File: config.mk
export PLATFORM = ihp-sg13g2
export DESIGN_NAME = fft_frame_arbiter_flat
export DESIGN_NICKNAME = d
export VERILOG_FILES = /design/src/rtl/fft_frame_arbiter_if.sv /design/src/rtl/fft_frame_arbiter.sv /design/src/flat_wrapper.sv
export SDC_FILE = /design/constraint.sdc
export NUM_CORES = 1
export LEC_CHECK = 0
export BUFFER_PORTS_ARGS = -buffer_cell sg13g2_buf_2
export CORE_AREA = 18 18 151 154
export CTS_CLUSTER_DIAMETER = 200
export DETAILED_ROUTE_END_ITERATION = 12
export DIE_AREA = 0 0 169 172
export GPL_ROUTABILITY_DRIVEN = 1
export HOLD_SLACK_MARGIN = 0.02
export MAX_ROUTING_LAYER = Metal4
export PLACE_DENSITY = 0.75
export REMOVE_ABC_BUFFERS = 1
export SETUP_SLACK_MARGIN = 0.4
export SLEW_MARGIN = 10
export SYNTH_ARGS = -nofsm -noshare
export SYNTH_HDL_FRONTEND = slang
export SYNTH_SLANG_ARGS = --single-unit
File: constraint.sdc
create_clock -name clk -period 2 [get_ports clk]
set_input_delay 0.3 -clock clk [delete_from_list [all_inputs] [get_ports clk]]
set_output_delay 0.3 -clock clk [all_outputs]
set_load 0.02 [all_outputs]
File: src/rtl/fft_frame_arbiter_if.sv
// Bundle of the request/grant, sample and FFT-output signals shared between
// the four frame sources, the FFT core and the round-robin frame arbiter.
interface fft_frame_arbiter_if #(
    parameter int DATA_FFT_SIZE = 16
);
    logic [3:0]                   req;
    logic [3:0]                   grant;
    logic [3:0]                   in_valid;
    logic [4*DATA_FFT_SIZE-1:0]   in_data_i;
    logic [4*DATA_FFT_SIZE-1:0]   in_data_q;
    logic                         fft_wayt_data;
    logic                         fft_valid;
    logic [DATA_FFT_SIZE-1:0]     fft_data_i;
    logic [DATA_FFT_SIZE-1:0]     fft_data_q;
    logic                         fft_complete;
    logic [3:0]                   out_complete;
    logic [1:0]                   out_owner;
    logic [3:0]                   done;
    logic                         busy;
    logic                         err_orphan;

    // Arbiter side of the bundle
    modport slave (
        input  req, in_valid, in_data_i, in_data_q, fft_wayt_data, fft_complete,
        output grant, fft_valid, fft_data_i, fft_data_q, out_complete, out_owner,
               done, busy, err_orphan
    );

    // Sources / FFT core side of the bundle
    modport master (
        output req, in_valid, in_data_i, in_data_q, fft_wayt_data, fft_complete,
        input  grant, fft_valid, fft_data_i, fft_data_q, out_complete, out_owner,
               done, busy, err_orphan
    );
endinterface

File: src/rtl/fft_frame_arbiter.sv
// Round-robin frame arbiter sharing one FFT core between four frame sources.
// A granted source streams exactly NFFT samples to the core; the owner of each
// loaded frame is queued in a 2-deep FIFO so the FFT output frames can be
// routed back to the source that loaded them.
module fft_frame_arbiter #(
    parameter int SIZE_BUFFER   = 4,
    parameter int DATA_FFT_SIZE = 16
) (
    input  logic                  clk,
    input  logic                  reset,
    fft_frame_arbiter_if.slave    bus
);

    localparam int NFFT = 1 << SIZE_BUFFER;
    localparam logic [SIZE_BUFFER:0] LAST_IDX = (SIZE_BUFFER+1)'(NFFT - 1);

    typedef enum logic {
        IDLE,
        LOAD
    } loadState_t;

    loadState_t                 state_q;
    logic [3:0]                 grant_q;
    logic [1:0]                 owner_q;
    logic [1:0]                 ptr_q;
    logic [SIZE_BUFFER:0]       cnt_q;
    logic                       fftValid_q;
    logic [DATA_FFT_SIZE-1:0]   fftDataI_q;
    logic [DATA_FFT_SIZE-1:0]   fftDataQ_q;

    logic [1:0]                 fifoMem_q [2];
    logic                       wrPtr_q;
    logic                       rdPtr_q;
    logic [1:0]                 fifoCount_q;
    logic [1:0]                 fifoCount_d;

    logic [SIZE_BUFFER:0]       ocnt_q;
    logic [3:0]                 done_q;
    logic                       errOrphan_q;

    logic                       winnerFound;
    logic [1:0]                 winnerIdx;
    logic [1:0]                 candidate;
    logic                       startGrant;
    logic                       ownerValid;
    logic [DATA_FFT_SIZE-1:0]   ownerDataI;
    logic [DATA_FFT_SIZE-1:0]   ownerDataQ;
    logic                       pushEn;
    logic                       popEn;
    logic                       fifoNonEmpty;
    logic [1:0]                 head;

    assign fifoNonEmpty = (fifoCount_q != 2'd0);
    assign head         = fifoMem_q[rdPtr_q];
    assign ownerValid   = bus.in_valid[owner_q];
    assign ownerDataI   = bus.in_data_i[int'(owner_q)*DATA_FFT_SIZE +: DATA_FFT_SIZE];
    assign ownerDataQ   = bus.in_data_q[int'(owner_q)*DATA_FFT_SIZE +: DATA_FFT_SIZE];

    // Pick the first pending requester scanning upward from the priority pointer
    always_comb begin
        winnerFound = 1'b0;
        winnerIdx   = ptr_q;
        candidate   = ptr_q;
        for (int i = 0; i < 4; i++) begin
            candidate = ptr_q + 2'(i);
            if (!winnerFound && bus.req[candidate]) begin
                winnerFound = 1'b1;
                winnerIdx   = candidate;
            end
        end
    end

    // A new grant needs an idle core and room for its owner; the count is the pre-pop value
    assign startGrant = (state_q == IDLE) && winnerFound && bus.fft_wayt_data
                        && (fifoCount_q < 2'd2);
    assign pushEn     = (state_q == LOAD) && ownerValid && (cnt_q == LAST_IDX);
    assign popEn      = bus.fft_complete && fifoNonEmpty && (ocnt_q == LAST_IDX);

    // Next FIFO occupancy; a simultaneous push and pop leaves it unchanged
    always_comb begin
        fifoCount_d = fifoCount_q;
        case ({pushEn, popEn})
            2'b10:   fifoCount_d = fifoCount_q + 2'd1;
            2'b01:   fifoCount_d = fifoCount_q - 2'd1;
            default: fifoCount_d = fifoCount_q;
        endcase
    end

    // Load FSM: grant a source, forward its samples (gaps included) until NFFT are taken
    always_ff @(posedge clk) begin
        if (reset) begin
            state_q    <= IDLE;
            grant_q    <= 4'b0000;
            owner_q    <= 2'd0;
            ptr_q      <= 2'd0;
            cnt_q      <= '0;
            fftValid_q <= 1'b0;
            fftDataI_q <= '0;
            fftDataQ_q <= '0;
        end else begin
            case (state_q)
                IDLE: begin
                    fftValid_q <= 1'b0;
                    if (startGrant) begin
                        grant_q <= 4'(4'b0001 << winnerIdx);
                        owner_q <= winnerIdx;
                        ptr_q   <= winnerIdx + 2'd1;
                        cnt_q   <= '0;
                        state_q <= LOAD;
                    end
                end
                LOAD: begin
                    if (ownerValid) begin
                        fftValid_q <= 1'b1;
                        fftDataI_q <= ownerDataI;
                        fftDataQ_q <= ownerDataQ;
                        cnt_q      <= cnt_q + 1'b1;
                        if (cnt_q == LAST_IDX) begin
                            grant_q <= 4'b0000;
                            state_q <= IDLE;
                        end
                    end else begin
                        fftValid_q <= 1'b0;
                    end
                end
                default: begin
                    state_q    <= IDLE;
                    grant_q    <= 4'b0000;
                    fftValid_q <= 1'b0;
                end
            endcase
        end
    end

    // Owner FIFO: record who loaded each frame, release it when its output frame ends
    always_ff @(posedge clk) begin
        if (reset) begin
            fifoMem_q[0] <= 2'd0;
            fifoMem_q[1] <= 2'd0;
            wrPtr_q      <= 1'b0;
            rdPtr_q      <= 1'b0;
            fifoCount_q  <= 2'd0;
        end else begin
            if (pushEn) begin
                fifoMem_q[wrPtr_q] <= owner_q;
                wrPtr_q            <= ~wrPtr_q;
            end
            if (popEn) begin
                rdPtr_q <= ~rdPtr_q;
            end
            fifoCount_q <= fifoCount_d;
        end
    end

    // Output side: count FFT output samples, pulse done for the owner, flag orphan output
    always_ff @(posedge clk) begin
        if (reset) begin
            ocnt_q      <= '0;
            done_q      <= 4'b0000;
            errOrphan_q <= 1'b0;
        end else begin
            done_q      <= 4'b0000;
            errOrphan_q <= 1'b0;
            if (bus.fft_complete) begin
                if (fifoNonEmpty) begin
                    if (ocnt_q == LAST_IDX) begin
                        ocnt_q <= '0;
                        done_q <= 4'(4'b0001 << head);
                    end else begin
                        ocnt_q <= ocnt_q + 1'b1;
                    end
                end else begin
                    errOrphan_q <= 1'b1;
                end
            end
        end
    end

    assign bus.grant        = grant_q;
    assign bus.fft_valid    = fftValid_q;
    assign bus.fft_data_i   = fftDataI_q;
    assign bus.fft_data_q   = fftDataQ_q;
    assign bus.out_owner    = head;
    assign bus.out_complete = (bus.fft_complete && fifoNonEmpty) ? 4'(4'b0001 << head) : 4'b0000;
    assign bus.done         = done_q;
    assign bus.busy         = (state_q != IDLE) || fifoNonEmpty;
    assign bus.err_orphan   = errOrphan_q;

endmodule

File: src/flat_wrapper.sv
// flat-port wrapper written by rule: the top's interface ports become plain ports
module fft_frame_arbiter_flat 
#(
    parameter int SIZE_BUFFER   = 4,
    parameter int DATA_FFT_SIZE = 16
)
  (clk, reset, bus_req, bus_in_valid, bus_in_data_i, bus_in_data_q, bus_fft_wayt_data, bus_fft_complete, bus_grant, bus_fft_valid, bus_fft_data_i, bus_fft_data_q, bus_out_complete, bus_out_owner, bus_done, bus_busy, bus_err_orphan);
  fft_frame_arbiter_if #(.DATA_FFT_SIZE(DATA_FFT_SIZE)) bus_i ();
  input  logic clk;
  input  logic reset;
  input wire logic [$bits(bus_i.req)-1:0] bus_req;
  input wire logic [$bits(bus_i.in_valid)-1:0] bus_in_valid;
  input wire logic [$bits(bus_i.in_data_i)-1:0] bus_in_data_i;
  input wire logic [$bits(bus_i.in_data_q)-1:0] bus_in_data_q;
  input wire logic [$bits(bus_i.fft_wayt_data)-1:0] bus_fft_wayt_data;
  input wire logic [$bits(bus_i.fft_complete)-1:0] bus_fft_complete;
  output wire logic [$bits(bus_i.grant)-1:0] bus_grant;
  output wire logic [$bits(bus_i.fft_valid)-1:0] bus_fft_valid;
  output wire logic [$bits(bus_i.fft_data_i)-1:0] bus_fft_data_i;
  output wire logic [$bits(bus_i.fft_data_q)-1:0] bus_fft_data_q;
  output wire logic [$bits(bus_i.out_complete)-1:0] bus_out_complete;
  output wire logic [$bits(bus_i.out_owner)-1:0] bus_out_owner;
  output wire logic [$bits(bus_i.done)-1:0] bus_done;
  output wire logic [$bits(bus_i.busy)-1:0] bus_busy;
  output wire logic [$bits(bus_i.err_orphan)-1:0] bus_err_orphan;
  assign bus_i.req = bus_req;
  assign bus_i.in_valid = bus_in_valid;
  assign bus_i.in_data_i = bus_in_data_i;
  assign bus_i.in_data_q = bus_in_data_q;
  assign bus_i.fft_wayt_data = bus_fft_wayt_data;
  assign bus_i.fft_complete = bus_fft_complete;
  assign bus_grant = bus_i.grant;
  assign bus_fft_valid = bus_i.fft_valid;
  assign bus_fft_data_i = bus_i.fft_data_i;
  assign bus_fft_data_q = bus_i.fft_data_q;
  assign bus_out_complete = bus_i.out_complete;
  assign bus_out_owner = bus_i.out_owner;
  assign bus_done = bus_i.done;
  assign bus_busy = bus_i.busy;
  assign bus_err_orphan = bus_i.err_orphan;
  fft_frame_arbiter #(.SIZE_BUFFER(SIZE_BUFFER), .DATA_FFT_SIZE(DATA_FFT_SIZE)) u_core (.clk(clk), .reset(reset), .bus(bus_i));
endmodule
## Word-level counts from Yosys, hierarchy flattened

Memory sizes are Yosys's and may differ from the RTL's. A register that Yosys moved wholly into a read port is not among the register bits.
Index checks and enable logic that the tools add are counted.

| operators by class | value |
|---|---|
| add/subtract/negate cells | 8 |
| multipliers | 0 |
| divide/modulo/power cells | 0 |
| $lt $le $gt $ge | 6 |
| eq/ne operators | 7 |
| shift-type cells | 4 |
| multiplexer cells | 44 |
| bitwise operators | 6 |
| reductions and logical operators | 24 |

Operator list:

| kind | number |
|---|---|
| $shiftx A64 B7 Y16 | 2 |
| $mux W1 | 23 |
| $mux W4 | 4 |
| $lt A2 B3 Y1 const B | 5 |
| $mux W5 | 3 |
| $add A5 B1 Y5 const B | 2 |
| $bmux W1 S2 | 5 |
| $eq A5 B4 Y1 const B | 2 |
| $logic_and A1 B1 Y1 | 10 |
| $pmux W5 S2 | 1 |
| $mux W2 | 4 |
| $pmux W4 S2 | 1 |
| $reduce_and A2 Y1 | 4 |
| $shl A1 B2 Y4 const A | 2 |
| $add A2 B1 Y2 const B | 3 |
| $not A1 Y1 | 6 |
| $add A2 B2 Y2 const B | 2 |
| $ne A2 B2 Y1 const B | 2 |
| $pmux W1 S2 | 2 |
| $pmux W2 S2 | 1 |
| $reduce_bool A2 Y1 | 2 |
| $reduce_or A2 Y1 | 2 |
| $reduce_or A4 Y1 | 1 |
| $logic_not A1 Y1 | 3 |
| 7 further kinds | 7 |

| storage, ports and cells | value |
|---|---|
| register bits after elaboration | 61 |
| bits in latches | 0 |
| RAM bits | 4 |
| bits in read-only memories | 0 |
| input bits | 140 |
| output and inout port bits | 49 |
| logic and storage cells | 114 |
| memories kept | 1 |

Memories:

| name | words | width | rd ports | clocked after Yosys merged registers in | wr ports | line | source |
|---|---|---|---|---|---|---|---|
| u_core.fifoMem_q | 2 | 2 | 1 | 1 | 2 | fft_frame_arbiter.sv:31 | `logic [1:0] fifoMem_q [2];` |

## Longest topological paths before layout

| logic depth | value |
|---|---|
| word-level depth | 17 |
| gate-level depth with buffers | 7 |
| mapped depth without buffers | 5 |

## Worst setup path after synthesis

Ideal clock, no wire load.

| timing path | value |
|---|---|
| kind | register to register |
| start | reg u_core.owner_q[0] |
| end | mem u_core.fifoMem_q[1][0] |
| setup time | 125 ps |
| arrival time | 1091 ps |
| required time | 1875 ps |
| path slack | 784 ps |
| stages on the path, launching flop included | 8 |
| buffers on the path | 2 |
| path through | dfrbpq_1 > buf_16 > mux4_1 > nand4_1 > buf_4 > or2_1 > mux2_1 > nor2b_1 |

RTL lines:

| what | line | source |
|---|---|---|
| from (decl) | fft_frame_arbiter.sv:24 | `logic [1:0] owner_q;` |
| from (signal assigned) | fft_frame_arbiter.sv:106 | `owner_q <= winnerIdx;` |
| to (decl) | fft_frame_arbiter.sv:31 |  |

## Final worst setup path

| timing path | value |
|---|---|
| start | reg u_core.owner_q[0] |
| end | reg u_core.fftDataI_q[15] (netlist: u_core.bus.fft_data_i[15]) |

| on the way | value |
|---|---|
| cells in the longest elaborated chain, start to end | 3 |

RTL lines:

| what | line | source |
|---|---|---|
| branches (longest 3 deep; another with $shiftx A64 B7 Y16) | -- |  |
| to (signal assigned) | fft_frame_arbiter.sv:115 | `fftDataI_q <= ownerDataI;` |
| to (decl) | fft_frame_arbiter.sv:28 | `logic [DATA_FFT_SIZE-1:0] fftDataI_q;` |

Several ways; the timed one is not identified. The select of a mux whose other input is x is not followed.
A chain may end at the register's enable or synchronous reset.

==> metrics.csv <==
stage,metric,value,unit
floorplanning,die_height,172,um
clock_tree,ctsHtreeMaxLevel,4,
clock_tree,cts_root_buf,buf_4,
setup_path,startpoint_type,flop,
setup_path,reg2reg_slack,0.55,ns
setup_path,crit_type,flop to flop,
synthesis,ys_warn_count,1,
route,first_pass_iters,4,
clock_tree,clkLatencyLatePin,0.33,ns
floorplanning,rows,35,
synthesis,synthCells,366,
global_route,grt_max_degree,17,
setup_path,crit_slowest_cell,buf_1,
setup_path,crit_top_cell,buf_1,
floorplanning,core,17500,um2
setup_path,critPathTopFamily,buffers and inverters,
clock_tree,clk_pin_slew,0.03,ns
floorplanning,ios,189,
floorplanning,initial_utilization,0.394,
clock_tree,hold_buffers,0,
timing,max_slew_margin,0.818,
timing,drv_fanout,1,
synthesis,syn_area_per_cell,18.9,um2
clock_tree,cts_setup_buffers,0,
clock_tree,clockBufferDepth,2,
global_route,overflow,0,
global_route,grt_pass1_vias,3761,
timing,setup_violations,0,
status,status,"complete, but fails checks",
synthesis,yosys.area.top_type,dfrbpq_1,
synthesis,ys_types,33,
clock_tree,cts_tree,built,
route,routed_wl,17100,um
finish,fillers,987,
floorplanning,taps,0,
timing,drv_slew,0,
placement,port_buffers,188,
synthesis,netlist_area,6900,um2
setup_path,endpoint,u_core.bus.fft_data_i[15],
flow_run,maxCapViolations,0,
setup_path,worstReg2RegEnd,u_core.bus.fft_data_i[15],
timing,hold_violations,0,
finish,diodes,0,
clock_tree,numCtsBuffers,17,
timing,final.setup.tns,0,ns
min_path,min_path_type,input port to flop,
setup_path,rr_worst_depth,5,
placement,pre_cts_ws,0.539,ns
finish,final_nets,780,
setup_path,endpoint_kind,flop,
setup_path,worst_path_largest_cell_delay,0.38,ns
route,drcViolationCount,0,
power,leakage,553,nW
timing,post-route-period-util,0.724,
power,p_per_area,350,nW/um2
route,ant_nets,0,
route,wl_metal3,7990,um
setup_path,path_depth,5,
placement,dpl.hpwl,14500,um
timing,fin_skew,0.00253,ns
clock_tree,cts_resized,0,
global_route,use_metal3,0.133,
setup_path,cp.arrival,1.66,ns
synthesis,yosysSeqAreaShare,0.469,
setup_path,crit_start,u_core.owner_q[0],
global_route,grt_pass1_wl,25700,um
setup_path,crit_chain,buf_1 -> buf_1 -> mux4_1 -> nand2_1 -> a21oi_1,
timing,rsz0062_at_grt,false,
global_route,antenna_found_initial,0,
route,post_drt_wl_per_cell,26.3,um
global_route,metal4_usage,0.00177,
synthesis,synth-seq-cells,66,
synthesis,yosys-top-cells-area,"dfrbpq_1, mux4_1, nand2_1",
timing,max_freq,0.691,GHz
placement,gp_congestion,0.786,
floorplanning,die-width,169,um
setup_path,cp.required,2.21,ns
clock_tree,cts.sink_count,66,
route,drtIter0Drc,126,
floorplanning,die_area,29100,um2
global_route,grt_use_metal2,0.190,
route,dr_total_vias,3414,
timing,fin_crit,1.45,ns
power,ir_drop,5.66,mV
setup_path,path_max_fanout,8,
setup_path,r2r-start,u_core.owner_q[0],
timing,fin_ws,0.552,ns
synthesis,synth_top_area_frac,0.469,
route,wl_metal4,306,um
route,routed_via_density,5.24,
synthesis,synthFlopType,dfrbpq_1,
finish,syn_to_final_growth,37.7,%
setup_path,critPathBufInv,2,
status,violations,fanout limit,
timing,worst_pin_slew,0.456,ns
global_route,track_usage,0.111,
global_route,top_usage_layer,Metal2,
finish,layout-drive-gt1-share,0.322,
route,drt-metal2-wl,8840,um
==> area by class of cell <==
class,count,area (um2),area share
clock buffer,17,392,0.0412
clock inverter,14,76.2,0.00802
inverter,7,38.1,0.00401
multi-input combinational,257,3310,0.348
sequential,66,3230,0.340
tie,66,479,0.0504
timing repair buffer,225,1980,0.208
==> cells in the mapped netlist, drive strengths merged, types with 4 or more instances <==
| cell | number |
|---|---|
| mux4 | 33 |
| or2 | 4 |
| xor2 | 4 |
| nand2b | 7 |
| nand3 | 11 |
| o21ai | 6 |
| nor2b | 9 |
| nor2 | 28 |
| nand2 | 72 |
| buf | 35 |
| a21oi | 45 |
| xnor2 | 6 |
| mux2 | 7 |
| dfrbpq | 66 |
| inv | 7 |
==> flip-flops by register name, summed over array words and instances, names as in the netlist, named ones only <==
signal	count
u_core.bus.grant	4
u_core.bus.done	4
u_core.wrPtr_q	1
u_core.ptr_q	2
u_core.ocnt_q	5
u_core.fifoCount_q	2
u_core.rdPtr_q	1
u_core.bus.fft_valid	1
u_core.cnt_q	5
u_core.state_q	1
u_core.bus.fft_data_i	16
u_core.fifoMem_q	4
u_core.owner_q	2
u_core.bus.err_orphan	1
u_core.bus.fft_data_q	16
==> power by group <==
group	switching [mW]	internal [mW]
logic	0.204	0.239
clock network	0.386	0.623
registers	0.0206	1.85
total	0.611	2.71
==> how the worst min path moves through the flow <==
stage	from	to	slack, ns	depth (start not counted)
6_report	reset	u_core.bus.fft_data_i[5]	0.13	2
2_1_floorplan	u_core.ocnt_q[4]	u_core.ocnt_q[4]	0.26	2
3_3_place_gp	u_core.ocnt_q[4]	u_core.ocnt_q[4]	0.28	2
3_5_place_dp	u_core.ocnt_q[4]	u_core.ocnt_q[4]	0.28	2
5_1_grt	reset	u_core.bus.fft_data_i[5]	0.11	2
4_1_cts	reset	u_core.bus.fft_data_i[5]	0.11	2
==> per-stage QoR <==
step / cell area [um2] / util / hold slack, ns / instances / total power [mW]
global route: 9500 / 0.542 / 0.106 / 652 / 3.46
finish: 9500 / 0.542 / 0.126 / 652 / 3.33
floorplan: 7060 / - / 0.263 / 396 / 2.15
global placement: 9040 / 0.516 / 0.275 / 621 / 2.32
CTS: 9500 / 0.542 / 0.112 / 652 / 3.35
detailed placement: 9040 / 0.516 / 0.280 / 621 / 2.33
==> kinds of logic after synthesis <==
group,Yosys count,synth area share
buffers and inverters,42,0.0513
XOR/XNOR,10,0.0210
AND/OR/NAND/NOR,149,0.178
flip-flops,66,0.469
multiplexers,40,0.201
AO/OA/AOI/OAI,58,0.0794
other,1,0.00105
==> cell usage in the layout (no fill, tap or decap), types with 2 or more instances in the layout <==
cell type	instances
nand3_1	11
nor4_1	2
a22oi_1	3
nand2_1	72
nand2b_1	7
buf_8	16
mux4_1	33
xnor2_1	6
mux2_1	7
and3_1	3
nor2_1	27
buf_2	191
tiehi	66
a21o_1	3
buf_1	34
nand3b_1	3
or2_1	4
nor2b_1	9
a21oi_1	45
o21ai_1	6
inv_1	21
and2_1	2
dfrbpq_1	66
xor2_1	4
nor3_1	3
==> layer usage <==
metal   vias to the layer above  share of wire
Metal3                       55           0.47
Metal2                     1497           0.52
Metal5                        -              0
Metal1                     1862              -
Metal4                        0          0.018
Note: power is estimated with default switching activity, not from simulation.
